===== src/rtl/color_freq_counter.sv =====
// color_freq_counter: drives the colour sensor filter/enable lines, synchronises
// the sensor square wave and counts its rising edges over a fixed gate window,
// first with the clear filter and then with the green filter. Each window result
// is reported as a freq word with a one-cycle strobe, a filter tag and a
// saturation flag.
module color_freq_counter #(
  parameter int GATE_CYCLES   = 50000,
  parameter int SETTLE_CYCLES = 1000,
  parameter int CNT_W         = 32
) (
  input  logic             clk,
  input  logic             rst_n,
  input  logic             start,
  input  logic             continuous,
  input  logic             sensor_out,
  output logic [1:0]       filter,
  output logic             sensor_oe_n,
  output logic [CNT_W-1:0] freq,
  output logic             freq_valid,
  output logic [1:0]       freq_tag,
  output logic             overflow,
  output logic             busy
);

  localparam logic [1:0] ST_IDLE   = 2'd0;
  localparam logic [1:0] ST_SETTLE = 2'd1;
  localparam logic [1:0] ST_GATE   = 2'd2;
  localparam logic [1:0] ST_REPORT = 2'd3;

  localparam logic [1:0] FLT_CLEAR = 2'b10;
  localparam logic [1:0] FLT_GREEN = 2'b11;

  localparam int TMR_MAX = (GATE_CYCLES > SETTLE_CYCLES) ? GATE_CYCLES : SETTLE_CYCLES;
  localparam int TMR_W   = $clog2(TMR_MAX);
  localparam logic [TMR_W-1:0] SETTLE_LAST = TMR_W'(SETTLE_CYCLES - 1);
  localparam logic [TMR_W-1:0] GATE_LAST   = TMR_W'(GATE_CYCLES - 1);
  localparam logic [TMR_W-1:0] TMR_ONE     = TMR_W'(1);
  localparam logic [CNT_W-1:0] CNT_MAX     = {CNT_W{1'b1}};
  localparam logic [CNT_W-1:0] CNT_ONE     = CNT_W'(1);

  logic             sync1_r, sync2_r, sync3_r;
  logic [1:0]       state_r, state_s;
  logic             phase_r, phase_s;
  logic [TMR_W-1:0] tmr_r, tmr_s;
  logic [CNT_W-1:0] cnt_r, cnt_s, cnt_acc_s;
  logic             ovf_r, ovf_s, ovf_acc_s;
  logic             report_s;
  logic             edge_s;
  logic [1:0]       filter_s;

  logic [1:0]       filter_r;
  logic             oe_n_r;
  logic             busy_r;
  logic [CNT_W-1:0] freq_r;
  logic             freq_valid_r;
  logic [1:0]       freq_tag_r;
  logic             overflow_r;

  assign edge_s = sync2_r & ~sync3_r;

  // Two-flop synchroniser for the asynchronous sensor wave plus one edge-detect flop.
  always_ff @(posedge clk or negedge rst_n) begin
    if (!rst_n) begin
      sync1_r <= 1'b0;
      sync2_r <= 1'b0;
      sync3_r <= 1'b0;
    end else begin
      sync1_r <= sensor_out;
      sync2_r <= sync1_r;
      sync3_r <= sync2_r;
    end
  end

  // Saturating edge accumulation: the count sticks at all-ones and flags overflow.
  always_comb begin
    cnt_acc_s = cnt_r;
    ovf_acc_s = ovf_r;
    if (edge_s) begin
      if (cnt_r == CNT_MAX) begin
        ovf_acc_s = 1'b1;
      end else begin
        cnt_acc_s = cnt_r + CNT_ONE;
      end
    end else begin
      cnt_acc_s = cnt_r;
    end
  end

  // Measurement sequencer: next state, channel phase, window timer and count.
  always_comb begin
    state_s  = state_r;
    phase_s  = phase_r;
    tmr_s    = tmr_r;
    cnt_s    = cnt_r;
    ovf_s    = ovf_r;
    report_s = 1'b0;
    case (state_r)
      ST_IDLE: begin
        tmr_s = '0;
        if (start) begin
          state_s = ST_SETTLE;
          phase_s = 1'b0;
        end else begin
          state_s = ST_IDLE;
        end
      end
      ST_SETTLE: begin
        if (tmr_r == SETTLE_LAST) begin
          state_s = ST_GATE;
          tmr_s   = '0;
          cnt_s   = '0;
          ovf_s   = 1'b0;
        end else begin
          tmr_s = tmr_r + TMR_ONE;
        end
      end
      ST_GATE: begin
        cnt_s = cnt_acc_s;
        ovf_s = ovf_acc_s;
        if (tmr_r == GATE_LAST) begin
          state_s  = ST_REPORT;
          tmr_s    = '0;
          report_s = 1'b1;
        end else begin
          tmr_s = tmr_r + TMR_ONE;
        end
      end
      ST_REPORT: begin
        tmr_s = '0;
        if (!phase_r) begin
          state_s = ST_SETTLE;
          phase_s = 1'b1;
        end else if (continuous) begin
          state_s = ST_SETTLE;
          phase_s = 1'b0;
        end else begin
          state_s = ST_IDLE;
          phase_s = 1'b0;
        end
      end
      default: begin
        state_s = ST_IDLE;
        phase_s = 1'b0;
        tmr_s   = '0;
      end
    endcase
  end

  // Filter select for the upcoming cycle: clear in IDLE, otherwise by phase.
  always_comb begin
    filter_s = FLT_CLEAR;
    if (state_s == ST_IDLE) begin
      filter_s = FLT_CLEAR;
    end else if (phase_s) begin
      filter_s = FLT_GREEN;
    end else begin
      filter_s = FLT_CLEAR;
    end
  end

  // Sequencer state registers.
  always_ff @(posedge clk or negedge rst_n) begin
    if (!rst_n) begin
      state_r <= ST_IDLE;
      phase_r <= 1'b0;
      tmr_r   <= '0;
      cnt_r   <= '0;
      ovf_r   <= 1'b0;
    end else begin
      state_r <= state_s;
      phase_r <= phase_s;
      tmr_r   <= tmr_s;
      cnt_r   <= cnt_s;
      ovf_r   <= ovf_s;
    end
  end

  // Registered outputs; the result fields update only on the report strobe.
  always_ff @(posedge clk or negedge rst_n) begin
    if (!rst_n) begin
      filter_r     <= FLT_CLEAR;
      oe_n_r       <= 1'b1;
      busy_r       <= 1'b0;
      freq_r       <= '0;
      freq_valid_r <= 1'b0;
      freq_tag_r   <= FLT_CLEAR;
      overflow_r   <= 1'b0;
    end else begin
      filter_r     <= filter_s;
      oe_n_r       <= (state_s == ST_IDLE);
      busy_r       <= (state_s != ST_IDLE);
      freq_valid_r <= report_s;
      if (report_s) begin
        freq_r     <= cnt_acc_s;
        freq_tag_r <= filter_r;
        overflow_r <= ovf_acc_s;
      end else begin
        freq_r     <= freq_r;
        freq_tag_r <= freq_tag_r;
        overflow_r <= overflow_r;
      end
    end
  end

  assign filter      = filter_r;
  assign sensor_oe_n = oe_n_r;
  assign busy        = busy_r;
  assign freq        = freq_r;
  assign freq_valid  = freq_valid_r;
  assign freq_tag    = freq_tag_r;
  assign overflow    = overflow_r;

endmodule


===== config.mk =====
export PLATFORM = ihp-sg13g2
export DESIGN_NAME = color_freq_counter
export DESIGN_NICKNAME = d
export VERILOG_FILES = /design/src/rtl/color_freq_counter.sv
export SDC_FILE = /design/constraint.sdc
export NUM_CORES = 1
export LEC_CHECK = 0
export ABC_CLOCK_PERIOD_IN_PS = 1700
export BUFFER_PORTS_ARGS = -buffer_cell sg13g2_buf_2
export CAP_MARGIN = 25
export CORE_MARGIN = 25
export CORE_UTILIZATION = 40
export DETAILED_ROUTE_END_ITERATION = 16
export SYNTH_ARGS = -nofsm -noshare
export SYNTH_HDL_FRONTEND = slang
export SYNTH_SLANG_ARGS = --single-unit

===== constraint.sdc =====
create_clock -name clk -period 1.7 [get_ports clk]
set_clock_uncertainty 0.1 [all_clocks]
set_input_delay 0.17 -clock clk [delete_from_list [all_inputs] [get_ports clk]]
set_output_delay 0.17 -clock clk [all_outputs]
set_load 0.01 [all_outputs]

==> results.yml <==
place:
  place_congestion: 0.4888
  hpwl_um: 13440
  dp_cells: 610
  place_ws_ns: 0.08630
  port-buffer-count: 42
cts:
  cts_tree: "built"
  htreeDepth: 4
  path_clk_slew_ns: 0.03
  root_buffer: "buf_8"
  numCtsBuffers: 17
  clk_latency_ns: 0.31
  clkSinkCount: 93
  clock_path_buffers: 2
pwr:
  cellLeakagePower_nw: 777.5
  p_per_area_nw_per_um2: 484.9
  ir_drop_uv: 13770
worst_setup_path:
  cp_slowest_cell: "and4_1"
  cp_cell_sequence: "and4_1, nand3_1, buf_2, buf_1, nor4_1, buf_1, nand2_1, a221oi_1"
  worst_ep_required_time_ns: 1.76
  cp_max_fo: 8
  start_kind: "flip-flop"
  cp_common_cell: "buf_1"
  cp.arrival_ns: 1.67
  critPathKind: "reg2reg"
  cp-end-kind: "flip-flop"
  slowest_delay_ns: 0.23
outcome:
  outcome: "finished, violations left"
  violations: "fanout limit"
yosys:
  ys_ff_latch: 93
  synth_top_area_cell: "dfrbpq_1"
  yosysSeqAreaShare_pct: 50.51
  synth_area_leaders: "dfrbpq_1, nor2_1, xnor2_1"
  synthesis.area_sq_um: 9021
  ys.flop_type: "dfrbpq_1"
  synthCells: 536
  synth_top_cell_area_share_pct: 50.51
  ys_types: 33
  yosysWarnings: 1
  syn_area_per_cell_sq_um: 16.83
timing:
  tns_ns: 0
  setup_violations: 0
  slew_violations: 0
  max_clock_freq_mhz: 624.0
  holdWs_ns: 0.09198
  drv_fanout: 1
  post-route-min-period_ns: 1.602
  post-route-period-util_pct: 94.26
  relSlewSlack_pct: 86.09
  tightestPinTransition_ns: 0.3488
  hold_viol: 0
  setup_slack_ns: 0.09751
global_route:
  grt_max_degree: 17
  grt_pass1_wl_um: 27530
  grt_usage_pct: 6.013
  grt_pass1_vias: 4307
  overflow: 0
  antenna_found_initial: 0
floorplan:
  core-area_sq_um: 22010
  ios: 45
  dieArea_sq_um: 40070
  initial_core_util_pct: 40.99
  n_tap_cell: 0
  die_h_um: 200.2
  die_w_um: 200.2
  num_rows: 39
drt:
  wl_um: 17390
  drt_drc_violations_left: 0
  num_vias: 4188
  avgRoutedWirePerCell_um: 27.21
  vias_per_cell: 6.554
  ant_nets: 0
  drt_iter0_drc: 203
  dr.pass1.iters: 4
finish:
  area_growth_pct: 15.47
  fin_cells: 639
  layout-drive-gt1-share_pct: 14.87
  postLayoutCoreUtil_pct: 47.33
  n_antenna_cell: 0
  layout.nets: 643
min_path:
  hold_class: "reg2reg"
flow_run:
  cap_violations: 0
[layout by cell type (no fill, tap or decap), types with 14 or more instances in the layout]
cell type and instances:
nand2_1 31, nor2_1 44, buf_1 72, nand3_1 22
inv_1 44, nand4_1 24, a22oi_1 23, o21ai_1 23
nor3_1 28, buf_2 54, xor2_1 14, buf_16 16
dfrbpq_1 89, xnor2_1 22, a21oi_1 26, nor4_1 14
[kinds of logic after synthesis]
logic type                share of synthesized area, %
buffers and inverters                            8.267
DFF                                              50.51
other                                          0.08046
AOI/OAI and AO/OA                                9.263
xor gates and xnor gates                         5.793
muxes                                            2.213
and+or+nand+nor                                  23.88
[final timing paths]
kind / startpoint / to / slack (ns) / cells past startpoint
worst min register to register: sync1_r / sync2_r / 0.09 / 0
max in group asynchronous: rst_n / cnt_r[22] / 0.62 / 4
min in group asynchronous: rst_n / cnt_r[27] / 0.39 / 2
worst max-delay path: cnt_r[16] / cnt_r[30] / 0.1 / 8
worst max register to register: cnt_r[16] / cnt_r[30] / 0.1 / 8
worst min-delay path: sync1_r / sync2_r / 0.09 / 0
[registers in the layout, summed over array words and instances (netlist names), 2 cells and up]
signal / count
cnt_r: 32
freq: 32
tmr_r: 16
state_r: 2
[final cells by class]
type	instances	area, sq um
clock buffers	17	749.3
clock inverters	3	16.33
fillers	1298	11590
inverters	41	223.2
multi-input cells	349	3718
flip-flops and latches	93	4563
tie cells	2	14.52
repair buffers	134	1132
[synthesized netlist by cell type, types with 5 or more instances]
cell,count
and4_1,11
a221oi_1,8
buf_2,12
buf_1,28
o21ai_1,23
dfrbpq_1,93
nor4_2,7
nand3_1,22
nor3_1,28
nor4_1,14
and3_1,7
nand2_1,31
mux2_1,11
nor2b_1,7
nand4_1,24
buf_4,8
a22oi_1,23
a21oi_1,26
nor2_1,44
inv_1,41
or2_1,5
and2_1,5
xor2_1,14
xnor2_1,22
[stage by stage]
stage / power [W] / cell area (sq um)
2_1_floorplan: 0.002975 / 9028
3_3_place_gp: 0.003012 / 9542
3_5_place_dp: 0.003012 / 9542
4_1_cts: 0.005081 / 10320
5_1_grt: 0.005189 / 10420
6_report: 0.005051 / 10420
[routing by layer]
layer | part of all wire (%) | vias to the layer above | wire (um) | track usage, %
Metal1 | - | 2144 | - | -
Metal4 | 3.6 | 2 | 620 | 0.1792
Metal5 | 0.10 | - | 18 | 0
Metal3 | 41 | 110 | 7101 | 8.908
Metal2 | 55 | 1932 | 9647 | 15.75
[repair_timing]
item | 4_1_cts | 5_1_grt
endpoints found under the hold margin | 1 | 2
endpoints found under the setup margin | 0 | 19
resized for setup | 0 | 10
hold buffers | 1 | 1
setup buffers | 0 | 7
[critical path: cells and delay by family (launching register included)]
kind | cells | cell delay [ns]
flops | 1 | 0.22
buf+inv | 3 | 0.42
compound gates | 1 | 0.16
simple gates | 4 | 0.56
[where the power goes]
part / total [W] / internal (W) / switching [W]
combinational: 0.0000451 / 0.0000118 / 0.0000332
sequential: 0.00294 / 0.00294 / 0.000000950
clock: 0.00206 / 0.00141 / 0.000648
total: 0.00505 / 0.00437 / 0.000682
Power figures use the tool's default switching activity.
